--- config.mk ---
export PLATFORM = asap7
export DESIGN_NAME = capture_sequencer
export DESIGN_NICKNAME = d
export VERILOG_FILES = /design/src/rtl/capture_sequencer.sv
export SDC_FILE = /design/constraint.sdc
export NUM_CORES = 1
export LEC_CHECK = 0
export ABC_AREA = 1
export BUFFER_PORTS_ARGS = -buffer_cell BUFx2_ASAP7_75t_R
export CAP_MARGIN = 20
export CORE_MARGIN = 1
export CORE_UTILIZATION = 47
export CORNER = TC
export DETAILED_ROUTE_END_ITERATION = 6
export HOLD_SLACK_MARGIN = 10.0
export PLACE_DENSITY = 0.73
export SLEW_MARGIN = 5
export SYNTH_ARGS = -nofsm -noshare
export SYNTH_HDL_FRONTEND = slang
export SYNTH_SLANG_ARGS = --single-unit
--- constraint.sdc ---
# times in ps, capacitances in fF
create_clock -name clk -period 805 [get_ports clk]
set_input_delay 201.25 -clock clk [delete_from_list [all_inputs] [get_ports clk]]
set_output_delay 201.25 -clock clk [all_outputs]
set_load 1 [all_outputs]
--- src/rtl/capture_sequencer.sv ---
// Sequences one capture of the image datapath (reset, wait for end flag, latch, classify).
// Macro CAPTURE_TIMEOUT_EN enables the WAIT-state watchdog and the timeout status.
module capture_sequencer #(
  parameter int unsigned RST_CYCLES     = 4,
  parameter int unsigned TIMEOUT_CYCLES = 10000000,
  parameter int unsigned MIN_PIXELS     = 64,
  parameter int unsigned CW             = 24
) (
  input  logic        clk,
  input  logic        reset,
  input  logic        start,
  input  logic        proc_end,
  input  logic [19:0] red_cnt,
  input  logic [19:0] green_cnt,
  input  logic [19:0] blue_cnt,
  input  logic [11:0] w_mayor,
  input  logic [11:0] w_menor,
  input  logic [11:0] w_igual,
  output logic        proc_reset,
  output logic        busy,
  output logic        done,
  output logic        timeout,
  output logic [1:0]  color,
  output logic [1:0]  shape,
  output logic [19:0] max_cnt
);
  localparam int unsigned PW = 20;
  localparam int unsigned WW = 12;
  localparam int unsigned SW = 14;
  localparam logic [CW-1:0] RST_LAST = CW'(RST_CYCLES - 1);

  typedef enum logic [2:0] {
    S_IDLE, S_RST, S_WAIT, S_SETTLE, S_LATCH, S_CLASSIFY, S_DONE
  } state_e;

  state_e         state_q, state_d;
  logic [CW-1:0]  cnt_q, cnt_d;
  logic           end_m_q, end_m_d, end_s_q, end_s_d;
  logic           proc_reset_q, proc_reset_d;
  logic           busy_q, busy_d, done_q, done_d, timeout_q, timeout_d;
  logic [1:0]     color_q, color_d, shape_q, shape_d;
  logic [PW-1:0]  max_cnt_q, max_cnt_d;
  logic [PW-1:0]  red_q, red_d, green_q, green_d, blue_q, blue_d;
  logic [WW-1:0]  mayor_q, mayor_d, menor_q, menor_d, igual_q, igual_d;

  logic [1:0]     win_col_c, shape_c;
  logic [PW-1:0]  win_cnt_c;
  logic [SW-1:0]  sum_mm_c, sum_all_c, dbl_menor_c;

`ifdef CAPTURE_TIMEOUT_EN
  localparam logic [CW-1:0] WDOG_LAST = CW'(TIMEOUT_CYCLES - 1);
`else
  logic [CW-1:0] unused_wdog_c;
  assign unused_wdog_c = CW'(TIMEOUT_CYCLES);
`endif

  // Classification over the latched snapshot; ties keep the earlier colour.
  always_comb begin
    win_col_c = 2'd1;
    win_cnt_c = red_q;
    if (green_q > win_cnt_c) begin
      win_col_c = 2'd2;
      win_cnt_c = green_q;
    end
    if (blue_q > win_cnt_c) begin
      win_col_c = 2'd3;
      win_cnt_c = blue_q;
    end
    if (win_cnt_c < PW'(MIN_PIXELS)) win_col_c = 2'd0;

    sum_mm_c    = SW'(mayor_q) + SW'(menor_q);
    sum_all_c   = sum_mm_c + SW'(igual_q);
    dbl_menor_c = SW'(menor_q) << 1;
    if (sum_all_c == '0)                 shape_c = 2'd0;
    else if (SW'(igual_q) > sum_mm_c)    shape_c = 2'd1;
    else if (SW'(mayor_q) > dbl_menor_c) shape_c = 2'd2;
    else                                 shape_c = 2'd3;
  end

  // Next-state and registered-output logic.
  always_comb begin
    state_d   = state_q;
    cnt_d     = cnt_q;
    end_m_d   = proc_end;
    end_s_d   = end_m_q;
    busy_d    = busy_q;
    done_d    = done_q;
    timeout_d = timeout_q;
    color_d   = color_q;
    shape_d   = shape_q;
    max_cnt_d = max_cnt_q;
    red_d     = red_q;
    green_d   = green_q;
    blue_d    = blue_q;
    mayor_d   = mayor_q;
    menor_d   = menor_q;
    igual_d   = igual_q;

    case (state_q)
      S_IDLE: begin
        if (start) begin
          done_d    = 1'b0;
          timeout_d = 1'b0;
          busy_d    = 1'b1;
          cnt_d     = '0;
          state_d   = S_RST;
        end
      end
      S_RST: begin
        if (cnt_q == RST_LAST) begin
          cnt_d   = '0;
          state_d = S_WAIT;
        end else begin
          cnt_d = cnt_q + CW'(1);
        end
      end
      S_WAIT: begin
`ifdef CAPTURE_TIMEOUT_EN
        cnt_d = cnt_q + CW'(1);
        if (end_s_q) begin
          state_d = S_SETTLE;
        end else if (cnt_q == WDOG_LAST) begin
          cnt_d     = '0;
          state_d   = S_IDLE;
          timeout_d = 1'b1;
          done_d    = 1'b1;
          busy_d    = 1'b0;
          color_d   = 2'd0;
          shape_d   = 2'd0;
          max_cnt_d = '0;
        end
`else
        if (end_s_q) state_d = S_SETTLE;
`endif
      end
      S_SETTLE: state_d = S_LATCH;
      S_LATCH: begin
        red_d   = red_cnt;
        green_d = green_cnt;
        blue_d  = blue_cnt;
        mayor_d = w_mayor;
        menor_d = w_menor;
        igual_d = w_igual;
        state_d = S_CLASSIFY;
      end
      S_CLASSIFY: begin
        color_d   = win_col_c;
        shape_d   = shape_c;
        max_cnt_d = win_cnt_c;
        done_d    = 1'b1;
        busy_d    = 1'b0;
        state_d   = S_DONE;
      end
      S_DONE:  state_d = S_IDLE;
      default: state_d = S_IDLE;
    endcase

    // Datapath runs only while the shot is live; counts must not be cleared before latching.
    proc_reset_d = !(state_d inside {S_WAIT, S_SETTLE, S_LATCH, S_CLASSIFY});
  end

  always_ff @(posedge clk or negedge reset) begin
    if (!reset) begin
      state_q      <= S_IDLE;
      cnt_q        <= '0;
      end_m_q      <= 1'b0;
      end_s_q      <= 1'b0;
      proc_reset_q <= 1'b1;
      busy_q       <= 1'b0;
      done_q       <= 1'b0;
      timeout_q    <= 1'b0;
      color_q      <= 2'd0;
      shape_q      <= 2'd0;
      max_cnt_q    <= '0;
      red_q        <= '0;
      green_q      <= '0;
      blue_q       <= '0;
      mayor_q      <= '0;
      menor_q      <= '0;
      igual_q      <= '0;
    end else begin
      state_q      <= state_d;
      cnt_q        <= cnt_d;
      end_m_q      <= end_m_d;
      end_s_q      <= end_s_d;
      proc_reset_q <= proc_reset_d;
      busy_q       <= busy_d;
      done_q       <= done_d;
      timeout_q    <= timeout_d;
      color_q      <= color_d;
      shape_q      <= shape_d;
      max_cnt_q    <= max_cnt_d;
      red_q        <= red_d;
      green_q      <= green_d;
      blue_q       <= blue_d;
      mayor_q      <= mayor_d;
      menor_q      <= menor_d;
      igual_q      <= igual_d;
    end
  end

  assign proc_reset = proc_reset_q;
  assign busy       = busy_q;
  assign done       = done_q;
`ifdef CAPTURE_TIMEOUT_EN
  assign timeout    = timeout_q;
`else
  assign timeout    = 1'b0;
  logic unused_timeout_c;
  assign unused_timeout_c = timeout_q;
`endif
  assign color      = color_q;
  assign shape      = shape_q;
  assign max_cnt    = max_cnt_q;

endmodule

==> key figures, run 1 <==
Clocking
  – Cts-stage hold buffer count: 0
  – Postcts setup bufs: 0
  – Worst skew pair latency: 88 ps
  – H-Tree Depth: 4
  – Worst-path clk slew: 17 ps
  – TritonCTS clock tree: built
  – TritonCTS Buffers: 17
  – Max Buffers Root-to-Sink: 2
  – Root buffer cell: BUFx4
  – Clock Sinks: 152
  – Post-CTS sizing: 0

Setup path
  – Req. time, crit path: 882 ps
  – Top Family by Delay on Critical Path: adder cells
  – CP max stage delay: 83 ps
  – CP most frequent cell: FAx1
  – Worst path bufs/invs: 5
  – Cell Chain, Critical Path: OR2x2 -> FAx1 -> INVx1 -> FAx1 -> INVx1 -> FAx1 -> FAx1 -> FAx1 -> INVx1 -> FAx1 -> INVx1 -> FAx1 -> FAx1 -> INVx1 -> FAx1 -> AND4x1 -> AND5x1 -> AND5x1 -> OA211x2 -> AO21x1 -> OAI22x1
  – Worst-path maximum fanout: 4
  – Critical path launch point type: flip-flop
  – WP data arrival: 821 ps
  – CP Class: reg -> reg
  – Setup crit end kind: flip-flop
  – CP max stage cell: FAx1

GRT
  – First-pass GRT wire length: 5060 microns
  – Vias in the first global route: 10420
  – Global Route Usage Sum: 9.04%
  – Pin count of the biggest net entering global routing: 101
  – Total congestion overflow: 0

Floorplan
  – Ports: 128
  – Area of the die: 425 sq um
  – Die Height: 20.6 microns
  – CORE AREA: 341 sq um
  – FP Rows: 68
  – Die Width: 20.6 microns
  – Starting Density: 47.8%

Yosys
  – Yosys reg bits: 152
  – Post-synth design cell area: 163 sq um
  – Synth unique cells: 41
  – Leading area contributor after synthesis: DFFASRHQNx1
  – Mapped Cells: 1299
  – Mapped Avg Cell Area: 0.125 sq um
  – Warnings from Yosys: 1
  – Synth area leaders: DFFASRHQNx1, NOR2x1, AO21x1
  – Synth top area share: 35.4%
  – Sequential element share of the synthesized area: 35.4%

STA
  – Number of setup violations in the final report: 0
  – Setup TNS: 0 ps
  – Worst Max-Slew Pin Slew: 269 ps
  – RSZ-0062 raised after global routing: false
  – Fin crit share: 92.4%
  – Max Transition Viols Final: 0
  – Peak Freq: 1340 MHz
  – Fin Clk Skew: 7.27 ps
  – Hold Fails Final Rpt: 0
  – Post-route minimum period: 744 ps
  – Max-slew headroom: 15.9%

Routing
  – DR WL/cell: 1.82 microns
  – # DRC: 0
  – WL final: 3110 microns
  – Initial drt markers: 282
  – Drt pass-1 iters: 4
  – Vias: 11257
  – Vias per inst: 6.61
  – Final ANT Viol Nets: 0

Placed design
  – Placer's final routability congestion estimate: 0.596
  – PortBufs: 126
  – DP HPWL: 2480 microns

Cells and area
  – Area grow syn2layout: 13.1%
  – Share of cells above drive strength 1: 19.7%
  – Number of antenna diodes: 0
  – Final nets: 1669

Status
  – Status: finished, final reports clean

Run
  – Max Cap Viol: 0

Hold path
  – Hold Path Class: reg -> reg
## cell usage in the layout, fill, tap and decap left out, types with 2 or more instances in the layout
cell type	n
NAND2x1	135
NOR2x2	23
DFFASRHQNx1	152
INVx1	203
INVx2	4
BUFx6f	5
NOR2x1	224
INVx4	4
AOI22x1	2
BUFx2	129
XOR2x1	4
BUFx10	18
BUFx3	14
AND2x2	20
NAND2x2	19
OAI21x1	84
AND5x1	5
AO32x1	13
MAJx2	2
AO22x1	14
XNOR2x2	9
OA21x2	20
FAx1	13
AND3x1	19
BUFx4	2
OA22x2	3
AND4x1	9
INVx5	3
TIEHIx1	152
AOI21x1	51
OAI22x1	4
OA211x2	2
OR3x1	12
OR2x2	4
XOR2x2	26
NAND3x1	6
AO21x1	151
## final cells by class
type / instances / area [sq um]
inverter: 207 / 9.11
timing repair buffer: 146 / 11.4
tie: 153 / 6.69
clock inverter: 9 / 0.846
sequential: 152 / 57.6
tap: 136 / 3.97
clock buffer: 22 / 3.86
fill: 1897 / 157
multi-input combinational: 879 / 90.7
## flip-flops by register name (all words and copies together) (netlist names)
name,flops
green_q,20
max_cnt,20
proc_reset,1
menor_q,12
busy,1
end_m_q,1
done,1
red_q,20
igual_q,12
state_q,3
cnt_q,24
end_s_q,1
mayor_q,12
shape,2
color,2
blue_q,20
## Yosys cell counts, drive strengths merged
cell type  instances
AO221              1
AOI211             1
AO32              13
TIELO              1
OA22               3
AOI21             51
OR5                1
OAI21             84
OR4                1
DFFASRHQN        152
NAND3              6
AO21             151
INV              207
MAJ                2
AND5               5
BUF               59
OA211              2
TIEHI              1
AND2              20
AND4               9
XNOR2              9
AOI221             1
AND3              19
XOR2              30
NAND2            154
OAI22              4
AO22              14
FA                13
NOR2             247
OR3               12
AOI22              2
OA21              20
OR2                4
## metrics by stage
step	worst slack (ps)	area [sq um]	cells	util [%]	hold slack (ps)
finish	61.1	184	1704	54.0	50.1
global route	26.5	184	1704	54.0	50.8
CTS	57.6	184	1704	54.0	48.9
detailed placement	68.2	179	1673	52.6	47.9
global placement	82.4	179	1673	52.6	48.8
floorplan	109	169	1450	-	46.6
## worst paths after layout
path	depth (start not counted)	start	slack, ps	to
max	21	mayor_q[0]	61	shape[1]
min	1	end_m_q	50	end_s_q
min reg2reg	1	end_m_q	50	end_s_q
max in group asynchronous	2	reset	530	max_cnt[1]
max reg2reg	21	mayor_q[0]	61	shape[1]
min in group asynchronous	1	reset	124	blue_q[8]
## logic make-up after synthesis
kind of cell	after synthesis	synth area share [%]
AOI/OAI and AO/OA	347	22.4
xor gates and xnor gates	39	3.88
and+or+nand+nor	478	27.6
buffers and inverters	266	8.91
DFF	152	35.4
other	2	0.0537
adders and majority gates	15	1.79
## layer usage
layer	vias up	wire length (microns)	track usage, %
M4	95	273	2.27
M5	2	114	2.93
M7	-	0	0
M1	4447	-	-
M3	541	1430	16.5
M6	0	0	0
M2	6172	1290	22.9
Power of run 1 is not shown: default switching activity piles up to over one toggle a cycle in this logic, so the estimate is an artifact.
==> run 2: changes to the inputs <==
--- a/config.mk
+++ b/config.mk
@@ -6,14 +6,14 @@
 export NUM_CORES = 1
 export LEC_CHECK = 0
 export ABC_AREA = 1
-export BUFFER_PORTS_ARGS = -buffer_cell BUFx2_ASAP7_75t_R
 export CAP_MARGIN = 20
 export CORE_MARGIN = 1
 export CORE_UTILIZATION = 47
 export CORNER = TC
 export DETAILED_ROUTE_END_ITERATION = 6
+export DONT_BUFFER_PORTS = 1
 export HOLD_SLACK_MARGIN = 10.0
-export PLACE_DENSITY = 0.73
+export PLACE_DENSITY = 0.69
 export SLEW_MARGIN = 5
 export SYNTH_ARGS = -nofsm -noshare
 export SYNTH_HDL_FRONTEND = slang
==> run 2 against run 1 <==
  * Clock skew down 0.51 ps
  * Sequential cell count is the same
  * Via count decreased by 5.0%
  * Wire length shrank 3.0%
  * Core utilization down 2.8 points
  * Setup slack improved by 4.0 ps
  * Fmax increased by 0.54%
  * Hold slack lost 3.9 ps
  * Count of clock-buffer cells in the layout is 2 higher
  * Register-to-register slack better by 4 ps
  * Global-route usage is 0.29 points lower
  * Die area did not move
==> key figures, run 2 (synthesis results as in run 1) <==
Floorplan
  – Die Width: 20.6 microns (unchanged)
  – Die Height: 20.6 microns (unchanged)
  – Starting Density: 47.8% (unchanged)
  – Area of the die: 425 sq um (unchanged)
  – Ports: 128 (unchanged)
  – FP Rows: 68 (unchanged)
  – CORE AREA: 341 sq um (unchanged)

Setup path
  – Top Family by Delay on Critical Path: adder cells
  – CP most frequent cell: FAx1
  – CP Class: reg -> reg
  – Cell Chain, Critical Path: OR2x2 -> FAx1 -> INVx1 -> FAx1 -> INVx1 -> FAx1 -> FAx1 -> FAx1 -> INVx1 -> FAx1 -> INVx1 -> FAx1 -> FAx1 -> INVx1 -> FAx1 -> AND4x1 -> AND5x1 -> AND5x1 -> OA211x2 -> AO21x1 -> OAI22x1
  – CP max stage cell: FAx1
  – Worst path bufs/invs: 5 (unchanged)
  – Reg2Reg Setup Slack: 65 ps (+4 ps)
  – WP data arrival: 817 ps (-4 ps)
  – Setup crit end kind: flip-flop
  – Critical path launch point type: flip-flop
  – Req. time, crit path: 882 ps (about the same)
  – Worst-path maximum fanout: 4 (unchanged)
  – CP max stage delay: 82 ps (about the same)

Clocking
  – TritonCTS clock tree: built
  – Root buffer cell: BUFx4
  – Cts-stage hold buffer count: 0 (unchanged)
  – Postcts setup bufs: 0 (unchanged)
  – TritonCTS Buffers: 17 (unchanged)
  – H-Tree Depth: 4 (unchanged)
  – Post-CTS sizing: 0 (unchanged)
  – Worst skew pair latency: 88 ps (about the same)
  – Clock Sinks: 152 (unchanged)
  – Max Buffers Root-to-Sink: 2 (unchanged)
  – Worst-path clk slew: 16 ps (about the same)

Placed design
  – DP HPWL: 2350 microns (-5.3%)
  – Placer's final routability congestion estimate: 0.581 (-2.5%)
  – PortBufs: 0 (-100%)

Cells and area
  – Area grow syn2layout: 7.20%
  – Final nets: 1536 (-8.0%)
  – Top reg by flops: cnt_q
  – Max reg flops: 24 (unchanged)
  – Most common cell after layout, fill and taps aside: NOR2x1
  – Filler instances: 1817 (-4.2%)
  – Share of cells above drive strength 1: 12.3% (-7.4 points)
  – Number of antenna diodes: 0 (unchanged)
  – Commonest non-fill, non-tap cells in the layout: NOR2x1, INVx1, DFFASRHQNx1, TIEHIx1, AO21x1

STA
  – Hold Fails Final Rpt: 0 (unchanged)
  – Fin Clk Skew: 6.77 ps (-0.507 ps)
  – Post-route minimum period: 740 ps (-4.02 ps)
  – Max Transition Viols Final: 0 (unchanged)
  – RSZ-0062 raised after global routing: false
  – Number of setup violations in the final report: 0 (unchanged)
  – Setup TNS: 0 ps (unchanged)
  – Peak Freq: 1350 MHz (+0.54%)
  – Max-slew headroom: 30.8% (+15 points)
  – Fin crit share: 91.9% (-0.50 points)
  – Worst Max-Slew Pin Slew: 222 ps (-47.7 ps)

Routing
  – Vias: 10694 (-5.0%)
  – Drt pass-1 iters: 4 (unchanged)
  – Vias per inst: 6.80 (+3.0%)
  – Initial drt markers: 244 (-13%)
  – # DRC: 0 (unchanged)
  – DR WL/cell: 1.92 microns (+5.2%)
  – WL final: 3010 microns (-3.0%)
  – Final ANT Viol Nets: 0 (unchanged)

GRT
  – Pin count of the biggest net entering global routing: 153 (+51%)
  – First-pass GRT wire length: 4830 microns (-4.5%)
  – Vias in the first global route: 9584 (-8.0%)
  – Global Route Usage Sum: 8.75% (-0.29 points)
  – Total congestion overflow: 0 (unchanged)

Hold path
  – Hold Path Class: reg -> reg

Run
  – Max Cap Viol: 0 (unchanged)

Status
  – Status: finished, final reports clean
[run 2: changes by cell type in the layout (fill, tap and decap cells not counted), sizes merged]
cell,change
INV,-1
BUF,-131
[run 2: area by class of cell]
| cell class | instances | area (sq um) | area share [%] |
|---|---|---|---|
| multi-input combinational | 879 | 90.7 | 51.9 |
| sequential | 152 | 57.6 | 33.0 |
| inverter | 207 | 9.11 | 5.22 |
| tie | 153 | 6.69 | 3.83 |
| clock buffer | 24 | 4.45 | 2.55 |
| tap | 136 | 3.97 | 2.27 |
| timing repair buffer | 13 | 1.37 | 0.785 |
| clock inverter | 8 | 0.729 | 0.418 |
[run 2: routing by layer]
metal  track usage, %  routed length [microns]
M4               3.22                      283
M3               15.2                     1320
M2               22.3                     1300
M7                  0                        0
M6                  0                        0
M5               2.74                      116
[run 2: stage by stage]
stage               std cells  hold slack [ps]  utilization [%]  instance area, sq um  worst slack, ps
CTS                      1572             47.5             51.2                   175             60.9
global placement         1540             48.9             49.7                   169             82.4
floorplan                1450             46.6                -                   169              109
finish                   1572             46.2             51.2                   175             65.2
detailed placement       1540             49.6             49.7                   169             70.1
global route             1572             48.2             51.2                   175             33.8
[run 2: path summary, 6_finish.rpt]
path | from | endpoint | cells after the start
worst max-delay path | mayor_q[0] | shape[1] | 21
worst min-delay path | end_m_q | end_s_q | 1
worst max register to register | mayor_q[0] | shape[1] | 21
worst min register to register | end_m_q | end_s_q | 1
max in group asynchronous | reset | proc_reset | 0
min in group asynchronous | reset | red_q[7] | 0
Power of run 2 is left out for the same reason.
==> run 3: changes to the inputs <==
--- a/config.mk
+++ b/config.mk
@@ -7,13 +7,14 @@
 export LEC_CHECK = 0
 export ABC_AREA = 1
 export CAP_MARGIN = 20
+export CELL_PAD_IN_SITES_DETAIL_PLACEMENT = 1
+export CELL_PAD_IN_SITES_GLOBAL_PLACEMENT = 1
 export CORE_MARGIN = 1
-export CORE_UTILIZATION = 47
+export CORE_UTILIZATION = 40
 export CORNER = TC
 export DETAILED_ROUTE_END_ITERATION = 6
 export DONT_BUFFER_PORTS = 1
-export HOLD_SLACK_MARGIN = 10.0
-export PLACE_DENSITY = 0.69
+export PLACE_DENSITY = 0.73
 export SLEW_MARGIN = 5
 export SYNTH_ARGS = -nofsm -noshare
 export SYNTH_HDL_FRONTEND = slang
==> run 3 against run 2 <==
  * Wire length rose by 13%
  * Sequential share of layout area fell by 0.16 points
  * Via count rose by 0.37%
  * Count of clock-buffer cells in the layout fell by 3
  * Final area rose by 0.49%
  * Largest cell class unchanged
==> key figures, run 3 (synthesis results as in run 1) <==
STA
  – Hold Fails Final Rpt: 0 (unchanged)
  – Worst Max-Slew Pin Slew: 274 ps (+52.9 ps)
  – Max Transition Viols Final: 0 (unchanged)
  – Max-slew headroom: 14.2% (-17 points)
  – Number of setup violations in the final report: 0 (unchanged)
  – Fin crit share: 92.3% (+0.38 points)
  – Fin Clk Skew: 7.20 ps (+0.436 ps)
  – RSZ-0062 raised after global routing: false
  – Post-route minimum period: 743 ps (+3.06 ps)
  – Setup TNS: 0 ps (unchanged)
  – Peak Freq: 1350 MHz (-0.41%)

Hold path
  – Hold Path Class: reg -> reg

Routing
  – # DRC: 0 (unchanged)
  – DR WL/cell: 2.14 microns (+12%)
  – Drt pass-1 iters: 4 (unchanged)
  – Vias: 10734 (+0.37%)
  – Initial drt markers: 208 (-15%)
  – Final ANT Viol Nets: 0 (unchanged)
  – Vias per inst: 6.76 (-0.70%)
  – WL final: 3400 microns (+13%)

Cells and area
  – Final nets: 1542 (+0.39%)
  – Share of cells above drive strength 1: 12.6% (+0.30 points)
  – Max reg flops: 24 (unchanged)
  – Number of antenna diodes: 0 (unchanged)
  – Area grow syn2layout: 7.72%
  – Top reg by flops: cnt_q
  – Commonest non-fill, non-tap cells in the layout: NOR2x1, INVx1, DFFASRHQNx1, TIEHIx1, AO21x1
  – Fin util: 43.6% (-7.6 points)
  – Most common cell after layout, fill and taps aside: NOR2x1

Run
  – Max Cap Viol: 0 (unchanged)

Placed design
  – PortBufs: 0 (unchanged)
  – Placer's final routability congestion estimate: 0.555 (-4.5%)
  – DP HPWL: 2680 microns (+14%)

Floorplan
  – Die Height: 22.2 microns (+7.6%)
  – Starting Density: 40.5% (-7.3 points)
  – Ports: 128 (unchanged)
  – CORE AREA: 402 sq um (+18%)
  – FP Rows: 74 (+8.8%)
  – Area of the die: 492 sq um (+16%)
  – Die Width: 22.2 microns (+7.6%)

Setup path
  – Critical path launch point type: flip-flop
  – Setup crit end kind: flip-flop
  – WP data arrival: 825 ps (+8 ps)
  – Req. time, crit path: 887 ps (+5 ps)
  – Worst-path maximum fanout: 4 (unchanged)
  – CP Class: reg -> reg

Clocking
  – Post-CTS sizing: 0 (unchanged)
  – Clock Sinks: 152 (unchanged)
  – TritonCTS Buffers: 17 (unchanged)
  – TritonCTS clock tree: built
  – Max Buffers Root-to-Sink: 2 (unchanged)
  – Worst skew pair latency: 93 ps (+5 ps)
  – Cts-stage hold buffer count: 0 (unchanged)
  – Root buffer cell: BUFx4
  – Worst-path clk slew: 16 ps (about the same)
  – H-Tree Depth: 4 (unchanged)
  – Postcts setup bufs: 0 (unchanged)

GRT
  – Pin count of the biggest net entering global routing: 153 (unchanged)
  – First-pass GRT wire length: 5430 microns (+12%)
  – Vias in the first global route: 10299 (+7.5%)
  – Global Route Usage Sum: 8.86% (+0.11 points)
  – Total congestion overflow: 0 (unchanged)

Status
  – Status: finished, final reports clean
[run 3: cell types whose count changed in the layout (fill, tap and decap cells not counted), sizes merged]
cell,previous run,this run
INV,215,217
BUF,37,40
[run 3: layout make-up]
class	count	area, sq um
fillers	2624	227
multi-input cells	879	90.7
flip-flops and latches	152	57.6
inverters	207	9.11
tie cells	153	6.69
well taps	148	4.32
clock buffers	21	3.89
repair buffers	19	2.30
clock inverters	10	0.860
[run 3: critical path, cell delays in order, from the launching register on]
cell         delay, ps
DFFASRHQNx1         74
OR2x2               34
FAx1                21
INVx1               19
FAx1                23
INVx1               19
FAx1                30
FAx1                33
FAx1                39
INVx1               24
FAx1                83
INVx1               35
FAx1                34
FAx1                32
INVx1               21
FAx1                26
AND4x1              33
AND5x1              38
AND5x1              43
OA211x2             28
AO21x1              26
OAI22x1             15
[run 3: metal layers]
metal	routed length (microns)	vias up	track usage, %
M5	157	0	3.24
M1	-	4193	-
M3	1450	435	15.0
M6	0	0	0
M7	0	-	0
M2	1490	5994	22.2
M4	297	112	3.65
[run 3: final timing paths]
check / startpoint / to / slack [ps] / depth (start not counted)
max: mayor_q[0] / shape[1] / 62 / 21
min: end_m_q / end_s_q / 45 / 1
max reg2reg: mayor_q[0] / shape[1] / 62 / 21
min reg2reg: end_m_q / end_s_q / 45 / 1
max in group asynchronous: reset / proc_reset / 588 / 0
min in group asynchronous: reset / red_q[9] / 84 / 0
[run 3: stage by stage]
| step | worst slack, ps | area [sq um] | cells | hold WS (ps) |
|---|---|---|---|---|
| after CTS | 57.9 | 175 | 1588 | 44.9 |
| after floorplan | 109 | 169 | 1450 | 46.6 |
| final | 62.1 | 175 | 1589 | 45.2 |
| after detailed placement | 67.1 | 170 | 1557 | 49.8 |
| after global placement | 79.5 | 170 | 1556 | 48.0 |
| after global routing | 26.0 | 175 | 1589 | 46.5 |
Power of run 3 is left out for the same reason.
